<file path="config.mk">
export PLATFORM = ihp-sg13g2
export DESIGN_NAME = pbuf_prog_writer
export DESIGN_NICKNAME = d
export VERILOG_FILES = /design/src/rtl/pbuf_prog_writer.sv
export SDC_FILE = /design/constraint.sdc
export NUM_CORES = 1
export LEC_CHECK = 0
export ABC_CLOCK_PERIOD_IN_PS = 1500
export BUFFER_PORTS_ARGS = -buffer_cell sg13g2_buf_2
export CAP_MARGIN = 20
export CORE_MARGIN = 22
export CORE_UTILIZATION = 30
export DETAILED_ROUTE_END_ITERATION = 6
export SLEW_MARGIN = 5
export SYNTH_ARGS = -nofsm -noshare
export SYNTH_HDL_FRONTEND = slang
export SYNTH_SLANG_ARGS = --single-unit
</file>
<file path="constraint.sdc">
create_clock -name clk -period 1.5 [get_ports clk]
set_input_delay 0.225 -clock clk [delete_from_list [all_inputs] [get_ports clk]]
set_output_delay 0.225 -clock clk [all_outputs]
set_load 0.02 [all_outputs]
</file>
<file path="src/rtl/pbuf_prog_writer.sv">
// pbuf_prog_writer: two-phase setup/pulse/hold programming sequencer for a pbuf6 3x2 config store.
// Optional shadow of the last completed pattern is enabled with `define PBUF_PROG_SHADOW_EN.
module pbuf_prog_writer #(
    parameter int SETUP_CYC = 1,
    parameter int PULSE_CYC = 1,
    parameter int HOLD_CYC  = 1
) (
    input  logic       clk,
    input  logic       rst_n,
    input  logic       cfg_valid,
    output logic       cfg_ready,
    input  logic [5:0] cfg_data,
    output logic       busy,
    output logic       done,
    output logic       prog_dat0,
    output logic       prog_dat1,
    output logic       prog_dat2,
    output logic       prog_cap0,
    output logic       prog_cap1,
    output logic [5:0] cfg_shadow
);

    // Zero-length phases would break the strobe/data separation, so clamp into the counter range.
    localparam logic [3:0] SETUP_LEN = (SETUP_CYC < 1) ? 4'd1 : (SETUP_CYC > 15) ? 4'd15 : 4'(SETUP_CYC);
    localparam logic [3:0] PULSE_LEN = (PULSE_CYC < 1) ? 4'd1 : (PULSE_CYC > 15) ? 4'd15 : 4'(PULSE_CYC);
    localparam logic [3:0] HOLD_LEN  = (HOLD_CYC  < 1) ? 4'd1 : (HOLD_CYC  > 15) ? 4'd15 : 4'(HOLD_CYC);

    if (SETUP_CYC < 1 || SETUP_CYC > 15) begin : g_setup_range
        $warning("pbuf_prog_writer: SETUP_CYC=%0d outside 1..15, clamped", SETUP_CYC);
    end
    if (PULSE_CYC < 1 || PULSE_CYC > 15) begin : g_pulse_range
        $warning("pbuf_prog_writer: PULSE_CYC=%0d outside 1..15, clamped", PULSE_CYC);
    end
    if (HOLD_CYC < 1 || HOLD_CYC > 15) begin : g_hold_range
        $warning("pbuf_prog_writer: HOLD_CYC=%0d outside 1..15, clamped", HOLD_CYC);
    end

    typedef enum logic [2:0] {
        ST_IDLE   = 3'd0,
        ST_SETUP0 = 3'd1,
        ST_PULSE0 = 3'd2,
        ST_HOLD0  = 3'd3,
        ST_SETUP1 = 3'd4,
        ST_PULSE1 = 3'd5,
        ST_HOLD1  = 3'd6,
        ST_DONE   = 3'd7
    } state_t;

    state_t     state_r;
    state_t     state_s;
    logic [3:0] cnt_r;
    logic [3:0] cnt_s;
    logic [5:0] data_r;
    logic [5:0] src_s;
    logic [2:0] dat_s;
    logic       ready_r;
    logic       busy_r;
    logic       done_r;
    logic [2:0] dat_r;
    logic       cap0_r;
    logic       cap1_r;

    // State and phase counter registers.
    always_ff @(posedge clk or negedge rst_n) begin
        if (!rst_n) begin
            state_r <= ST_IDLE;
            cnt_r   <= 4'd0;
        end else begin
            state_r <= state_s;
            cnt_r   <= cnt_s;
        end
    end

    // Next state: each timed phase reloads the counter on entry and exits when it reaches zero.
    always_comb begin
        state_s = state_r;
        cnt_s   = cnt_r;
        case (state_r)
            ST_IDLE: begin
                if (cfg_valid) begin
                    state_s = ST_SETUP0;
                    cnt_s   = SETUP_LEN - 4'd1;
                end else begin
                    cnt_s   = 4'd0;
                end
            end
            ST_SETUP0, ST_SETUP1: begin
                if (cnt_r == 4'd0) begin
                    state_s = (state_r == ST_SETUP0) ? ST_PULSE0 : ST_PULSE1;
                    cnt_s   = PULSE_LEN - 4'd1;
                end else begin
                    cnt_s   = cnt_r - 4'd1;
                end
            end
            ST_PULSE0, ST_PULSE1: begin
                if (cnt_r == 4'd0) begin
                    state_s = (state_r == ST_PULSE0) ? ST_HOLD0 : ST_HOLD1;
                    cnt_s   = HOLD_LEN - 4'd1;
                end else begin
                    cnt_s   = cnt_r - 4'd1;
                end
            end
            ST_HOLD0: begin
                if (cnt_r == 4'd0) begin
                    state_s = ST_SETUP1;
                    cnt_s   = SETUP_LEN - 4'd1;
                end else begin
                    cnt_s   = cnt_r - 4'd1;
                end
            end
            ST_HOLD1: begin
                if (cnt_r == 4'd0) begin
                    state_s = ST_DONE;
                    cnt_s   = 4'd0;
                end else begin
                    cnt_s   = cnt_r - 4'd1;
                end
            end
            ST_DONE: begin
                state_s = ST_IDLE;
                cnt_s   = 4'd0;
            end
            default: begin
                state_s = ST_IDLE;
                cnt_s   = 4'd0;
            end
        endcase
    end

    // Row data for the coming cycle; on accept the pattern comes straight from cfg_data.
    always_comb begin
        src_s = data_r;
        if (state_r == ST_IDLE) begin
            src_s = cfg_data;
        end else begin
            src_s = data_r;
        end
        dat_s = 3'b000;
        case (state_s)
            ST_SETUP0, ST_PULSE0, ST_HOLD0: dat_s = {src_s[4], src_s[2], src_s[0]};
            ST_SETUP1, ST_PULSE1, ST_HOLD1: dat_s = {src_s[5], src_s[3], src_s[1]};
            default:                        dat_s = 3'b000;
        endcase
    end

    // Pattern capture on the handshake.
    always_ff @(posedge clk or negedge rst_n) begin
        if (!rst_n) begin
            data_r <= 6'b000000;
        end else if (state_r == ST_IDLE && cfg_valid) begin
            data_r <= cfg_data;
        end
    end

    // Outputs are registered from the next state so they change cleanly with the state register.
    always_ff @(posedge clk or negedge rst_n) begin
        if (!rst_n) begin
            ready_r <= 1'b1;
            busy_r  <= 1'b0;
            done_r  <= 1'b0;
            dat_r   <= 3'b000;
            cap0_r  <= 1'b0;
            cap1_r  <= 1'b0;
        end else begin
            ready_r <= (state_s == ST_IDLE);
            busy_r  <= (state_s != ST_IDLE);
            done_r  <= (state_s == ST_DONE);
            dat_r   <= dat_s;
            cap0_r  <= (state_s == ST_PULSE0);
            cap1_r  <= (state_s == ST_PULSE1);
        end
    end

    assign cfg_ready = ready_r;
    assign busy      = busy_r;
    assign done      = done_r;
    assign prog_dat0 = dat_r[0];
    assign prog_dat1 = dat_r[1];
    assign prog_dat2 = dat_r[2];
    assign prog_cap0 = cap0_r;
    assign prog_cap1 = cap1_r;

`ifdef PBUF_PROG_SHADOW_EN
    logic [5:0] shadow_r;

    // Shadow copy of the last pattern whose sequence ran to completion.
    always_ff @(posedge clk or negedge rst_n) begin
        if (!rst_n) begin
            shadow_r <= 6'b000000;
        end else if (state_r == ST_DONE) begin
            shadow_r <= data_r;
        end
    end

    assign cfg_shadow = shadow_r;
`else
    assign cfg_shadow = 6'b000000;
`endif

endmodule

</file>
==> impl_metrics.toml, run 1 <==
[run_status]
run_status = "completed"

[sta]
rsz_0062_raised_after_global_routing = "no"
slew_violations = 0
hold_slack_ps = 225.6
number_of_max_fanout_violations_in_the_final_report = 0
final.setup_skew_ps = 2.798
post-route-period-util = 0.7508
timing_hold_violations_final = 0
tightestPinTransition_ps = 289.5
setup_viol_count_final = 0
finalWorstPathRequiredPeriod_ps = 1126
achievable-frequency_mhz = 887.9
fin_tns_setup_ps = 0
max-slew-margin-rel = 0.8845

[global_route]
grt_overflow_total = 0
maximum_number_of_pins_on_one_net_before_global_route_repair = 9
grt_antenna_before_repair = 0
grt_pass1_vias = 840
grt_first_pass_wirelength_mm = 5.277
grt_use_total = 0.03111

[yosys]
unique_cell_type_count_in_the_yosys_netlist = 26
syn_inst = 108
library_cell_occupying_the_most_area_in_the_post_synthesis_netlist = "dfrbpq_1"
synth_area_sq_um = 1909
leading_cell_types_by_total_area_after_synthesis = "dfrbpq_1, o21ai_1, mux2_1"
synth_top_area_share = 0.5390
post_synth.cell_area_avg_sq_um = 17.67
ys_seq_area_frac = 0.5390
yosysWarnings = 1
ys.flop_type = "dfrbpq_1"
synth-seq-cells = 21

[route]
detail_route.drc_violations = 0
drt_pass1_iterations = 4
routed-via-count = 848
antenna_left = 0
finalWirelength_mm = 3.318
drt-vias-per-instance = 6.328
routed_wire_length_per_instance_um = 24.76
detail_route.iter0.violations = 53

[floorplanning]
num_tap_cells = 0
initial_cell_density_of_the_core = 0.3169
die_area_sq_um = 15320
floorplan.core_area_sq_um = 6024
floorplan.die.height_um = 123.8
rows = 20
die_x_um = 123.8
io-pin-count = 23

[setup_path]
timing.critical_path.to_type = "flip-flop"
critPathRequiredTime_ps = 1560
critical_path_class = "flip-flop to flip-flop"
start_kind = "flip-flop"
crit_fanout = 8
worstPathArrival_ps = 1190
reg2reg_depth = 4

[run]
cap_viol_max_count = 0

[placement]
dp.final_hpwl_mm = 2.643
place.gp.congestion = 0.4852
placed_cells_incl_taps = 126
portBuffers = 16

[cells_and_area]
layout.cells.non_filler = 134
area.growth.synth_to_final_pct = 11.79
design.final.nets = 142
drive_gt1_frac = 0.2015
fill_cells = 397
utilization = 0.3542
num_antenna_cells = 0
mostFrequentLayoutCells = "dfrbpq_1, o21ai_1, buf_2, buf_1, inv_1"
layout.cells.most_common = "dfrbpq_1"

[power_and_ir_drop]
pwr_density_cell_nw_per_um2 = 960.0
leakage_dissipation_uw = 0.2501
switching_share = 0.2916
report.power.total_uw = 2048
power.net_switching_uw = 597.2
power_frac_clock = 0.123
irDropWorstVdd_mv = 3.389
relative_contribution_of_sequential_cells_to_total_power = 0.560
cell_internal_pwr_uw = 1451
combinational_power_share = 0.317

[clock_tree]
post_cts_resize_count = 0
ctsHtreeMaxLevel = 2
clock_transition_time_at_the_flip_flop_clock_pins_of_the_worst_setup_and_hold_paths_ps = 40
postCtsSetupRepairBufs = 0
cts_tree = "done"
hold_buffers = 0
clock_tree.buffer_depth = 2
clock_sinks = 21
clk_root_buffer_cell = "buf_4"
cts-buffers-inserted = 5
clock_latency_reported_for_the_late_side_of_the_worst_skew_pair_ps = 190

[min_path]
timing.hold.worst_path_depth = 2
worst_hold_path_type = "primary input to flip-flop"
per-layer routing:
layer / GRT usage / routed length, um / up-vias
Metal1: - / - / 437
Metal5: 0 / 0 / -
Metal4: 0 / 66 / 0
Metal3: 0.04532 / 1362 / 20
Metal2: 0.08407 / 1889 / 391
cells by family after synthesis:
| logic type | share of synthesized area |
|---|---|
| DFF | 0.5390 |
| AOI/OAI and AO/OA | 0.1558 |
| other | 0.003803 |
| and+or+nand+nor | 0.1569 |
| xor gates and xnor gates | 0.01521 |
| muxes | 0.05704 |
| buffers and inverters | 0.07225 |
critical path, cell delays in order (launching register included):
cell and delay, ps:
dfrbpq_1 240, nor4_2 300, buf_1 220, nand3_1 140
a21oi_1 90
per-stage QoR:
step                      worst slack (ps)  instance area [sq um]
after floorplan                      591.6                   1945
after global placement               466.8                   2045
after detailed placement             405.6                   2045
after CTS                            389.8                   2134
after global routing                 241.4                   2134
final                                373.8                   2134
state kept, by name, summed over array words and instances, names as in the netlist:
| name | count |
|---|---|
| data_r | 6 |
| state_r | 3 |
| busy | 1 |
| dat_r | 3 |
| prog_cap0 | 1 |
| cfg_ready | 1 |
| prog_cap1 | 1 |
| done | 1 |
| cnt_r | 4 |
worst paths after layout:
path                                            from               endpoint  slack, ps
worst min-delay path                     cfg_data[5]  data_r[5]$_DFFE_PN0P_        230
worst max-delay path              cnt_r[0]$_DFF_PN0_    prog_cap0$_DFF_PN0_        370
worst max register to register    cnt_r[0]$_DFF_PN0_    prog_cap0$_DFF_PN0_        370
min in group asynchronous                      rst_n    cfg_ready$_DFF_PN1_        270
worst min register to register  state_r[1]$_DFF_PN0_    prog_cap1$_DFF_PN0_        310
max in group asynchronous                      rst_n     dat_r[0]$_DFF_PN0_        940
synth_stat cells, types with 2 or more instances:
cell type,instances
dfrbpq_1,21
o21ai_1,20
a22oi_1,7
buf_1,7
nand2_1,7
mux2_1,6
nor3_1,6
inv_1,5
buf_2,4
a21oi_1,3
nand2b_1,3
nand2_2,2
nand3_1,2
nor2_1,2
nor3_2,2
power by group through the flow:
stage          registers, uW  clock network, uW  logic, uW
5_1_grt                 1160                279        726
6_report                1150                253        649
3_5_place_dp            1160                  0        646
4_1_cts                 1150                258        653
3_3_place_gp            1150                  0        626
2_1_floorplan           1160                  0        451
layout make-up:
cell class                      instances  area (sq um)  area share
Clock buffer                            5         72.58     0.03401
Clock inverter                          3         16.33    0.007653
Inverter                                5         27.22     0.01276
Multi-Input combinational cell         69         734.8      0.3444
Sequential cell                        21          1029      0.4821
Tie cell                                6         43.55     0.02041
Timing Repair Buffer                   25         210.5     0.09864
Power figures use the tool's default switching activity.
==> run 2: changes to the inputs <==
--- a/config.mk
+++ b/config.mk
@@ -5,7 +5,7 @@
 export SDC_FILE = /design/constraint.sdc
 export NUM_CORES = 1
 export LEC_CHECK = 0
-export ABC_CLOCK_PERIOD_IN_PS = 1500
+export ABC_CLOCK_PERIOD_IN_PS = 1200
 export BUFFER_PORTS_ARGS = -buffer_cell sg13g2_buf_2
 export CAP_MARGIN = 20
 export CORE_MARGIN = 22
==> constraint.sdc (replaced) <==
create_clock -name clk -period 1.2 [get_ports clk]
set_input_delay 0.18 -clock clk [delete_from_list [all_inputs] [get_ports clk]]
set_output_delay 0.18 -clock clk [all_outputs]
set_load 0.02 [all_outputs]
==> impl_metrics.toml, run 2 (synthesized netlist as in run 1, its figures left out) <==
[placement]
pre_cts_slack_ps = 65.12
dp.final_hpwl_mm = 2.617
place.gp.congestion = 0.4856
portBuffers = 16
placed_cells_incl_taps = 127

[setup_path]
critical_path_class = "flip-flop to flip-flop"
r2r_setup_slack_ps = 170
crit_fanout = 8
critical_path.cell_chain = "buf_1 -> or2_1 -> o21ai_1 -> nand2b_1 -> a22oi_1 -> o21ai_1"
timing.critical_path.to_type = "flip-flop"
start_kind = "flip-flop"
reg2reg_depth = 6
worstSetupStartpoint = "state_r[1]$_DFF_PN0_"
timing.critical_path.slowest_cell_delay_ps = 210
timing.critical_path.depth = 6
critical_path.top_delay_family = "compound AO/OA/AOI/OAI gates"
crit_slowest_cell = "dfrbpq_1"
worstReg2RegEnd = "dat_r[2]$_DFF_PN0_"
cp_common_cell = "o21ai_1"
path_buf_inv = 1
critPathRequiredTime_ps = 1270
worst_setup_path_endpoint = "dat_r[2]$_DFF_PN0_"
worstPathArrival_ps = 1100
reg2reg_from = "state_r[1]$_DFF_PN0_"

[clock_tree]
clk_root_buffer_cell = "buf_4"
post_cts_resize_count = 0
cts_tree = "done"
ctsHtreeMaxLevel = 2
clock_tree.buffer_depth = 2
cts-buffers-inserted = 5
clock_transition_time_at_the_flip_flop_clock_pins_of_the_worst_setup_and_hold_paths_ps = 40
hold_buffers = 0
clock_latency_reported_for_the_late_side_of_the_worst_skew_pair_ps = 190
clock_sinks = 21

[global_route]
grt_overflow_total = 0
grt_pass1_vias = 834
metal4_usage = 0.001523
grt_util_metal3 = 0.04669
grt_first_pass_wirelength_mm = 5.234
grt_use_total = 0.03143
maximum_number_of_pins_on_one_net_before_global_route_repair = 9
grtUsagemetal2 = 0.08224
busiest_layer = "Metal2"
grt_antenna_before_repair = 0

[floorplanning]
die_area_sq_um = 15320
floorplan.die.height_um = 123.8
rows = 20
initial_cell_density_of_the_core = 0.3169
floorplan.core_area_sq_um = 6024
num_tap_cells = 0
io-pin-count = 23
die_x_um = 123.8

[sta]
final.setup_skew_ps = 2.970
achievable-frequency_mhz = 973.4
slew_violations = 0
worst_slack_ps = 172.6
max-slew-margin-rel = 0.9161
setup_viol_count_final = 0
fin_tns_setup_ps = 0
post-route-period-util = 0.8561
finalWorstPathRequiredPeriod_ps = 1027
rsz_0062_raised_after_global_routing = "no"
number_of_max_fanout_violations_in_the_final_report = 0
timing_hold_violations_final = 0
tightestPinTransition_ps = 210.3

[route]
routed_wire_length_per_instance_um = 24.59
drt_pass1_iterations = 4
detail_route.iter0.violations = 33
routed-via-count = 860
drt-vias-per-instance = 6.232
antenna_left = 0
finalWirelength_mm = 3.394
detail_route.drc_violations = 0

[min_path]
worst_hold_path_type = "primary input to flip-flop"

[run]
cap_viol_max_count = 0

[cells_and_area]
drive_gt1_frac = 0.2029
design.final.nets = 146
mostFrequentLayoutCells = "dfrbpq_1, o21ai_1, buf_2, buf_1, inv_1"
number_of_flip_flops_under_the_largest_register_name = 6
area.growth.synth_to_final_pct = 13.40
top_register_by_number_of_flip_flops = "data_r"
reg_top3 = "data_r: 6 flops, cnt_r: 4 flops"
num_antenna_cells = 0
layout.cells.most_common = "dfrbpq_1"
layout.cells.non_filler = 138

[power_and_ir_drop]
leakage_dissipation_uw = 0.2462
irDropWorstVdd_mv = 8.368
pwr_density_cell_nw_per_um2 = 1186

[run_status]
run_status = "completed"
## run 2: changes by cell type in the layout (fill, tap and decap cells not counted), sizes merged
cell and change:
buf +4
## run 2: layout make-up
cell class / count / area (sq um)
fillers: 412 / 3859
inverters: 5 / 27.22
repair buffers: 29 / 241.3
clock inverters: 3 / 16.33
multi-input cells: 69 / 734.8
flip-flops and latches: 21 / 1029
clock buffers: 5 / 72.58
tie cells: 6 / 43.55
## run 2: worst register-to-register path, delay by kind of cell, from the launching register on
kind,cells,stage delay [ps]
AO/OA/AOI/OAI,3,270
buffers and inverters,1,170
flip-flops,1,210
AND/OR/NAND/NOR,2,260
## run 2: how the worst min path moves through the flow
stage / from / to / slack, ps / cells past startpoint
6_report: cfg_data[3] / data_r[3]$_DFFE_PN0P_ / 180 / 2
3_5_place_dp: state_r[1]$_DFF_PN0_ / prog_cap1$_DFF_PN0_ / 290 / 1
3_3_place_gp: state_r[1]$_DFF_PN0_ / prog_cap1$_DFF_PN0_ / 290 / 1
2_1_floorplan: rst_n / busy$_DFF_PN0_ / 280 / 0
5_1_grt: cfg_data[3] / data_r[3]$_DFFE_PN0P_ / 170 / 2
4_1_cts: cfg_data[3] / data_r[3]$_DFFE_PN0P_ / 180 / 2
## run 2: per-layer routing
layer   wire length (um)  part of all wire
Metal5                 0                 0
Metal4               105             0.031
Metal3              1347              0.40
Metal2              1941              0.57
## run 2: report_power, final
part	internal, uW	switching, uW
Combinational	336	481
Sequential	1320	113
Clock	161	155
## run 2: timing repair
action	CTS	global route
endpoints found under the hold margin	0	0
setup endpoints to repair	0	6
setup buffers	0	3
## run 2: per-stage QoR
stage / total power [uW] / hold WS (ps) / instance area [sq um] / utilization
CTS: 2581 / 177.6 / 2141 / 0.3554
floorplan: 2017 / 277.0 / 1945 / -
detailed placement: 2255 / 292.5 / 2052 / 0.3407
global placement: 2226 / 291.5 / 2052 / 0.3407
finish: 2567 / 184.1 / 2165 / 0.3593
global route: 2706 / 169.0 / 2165 / 0.3593
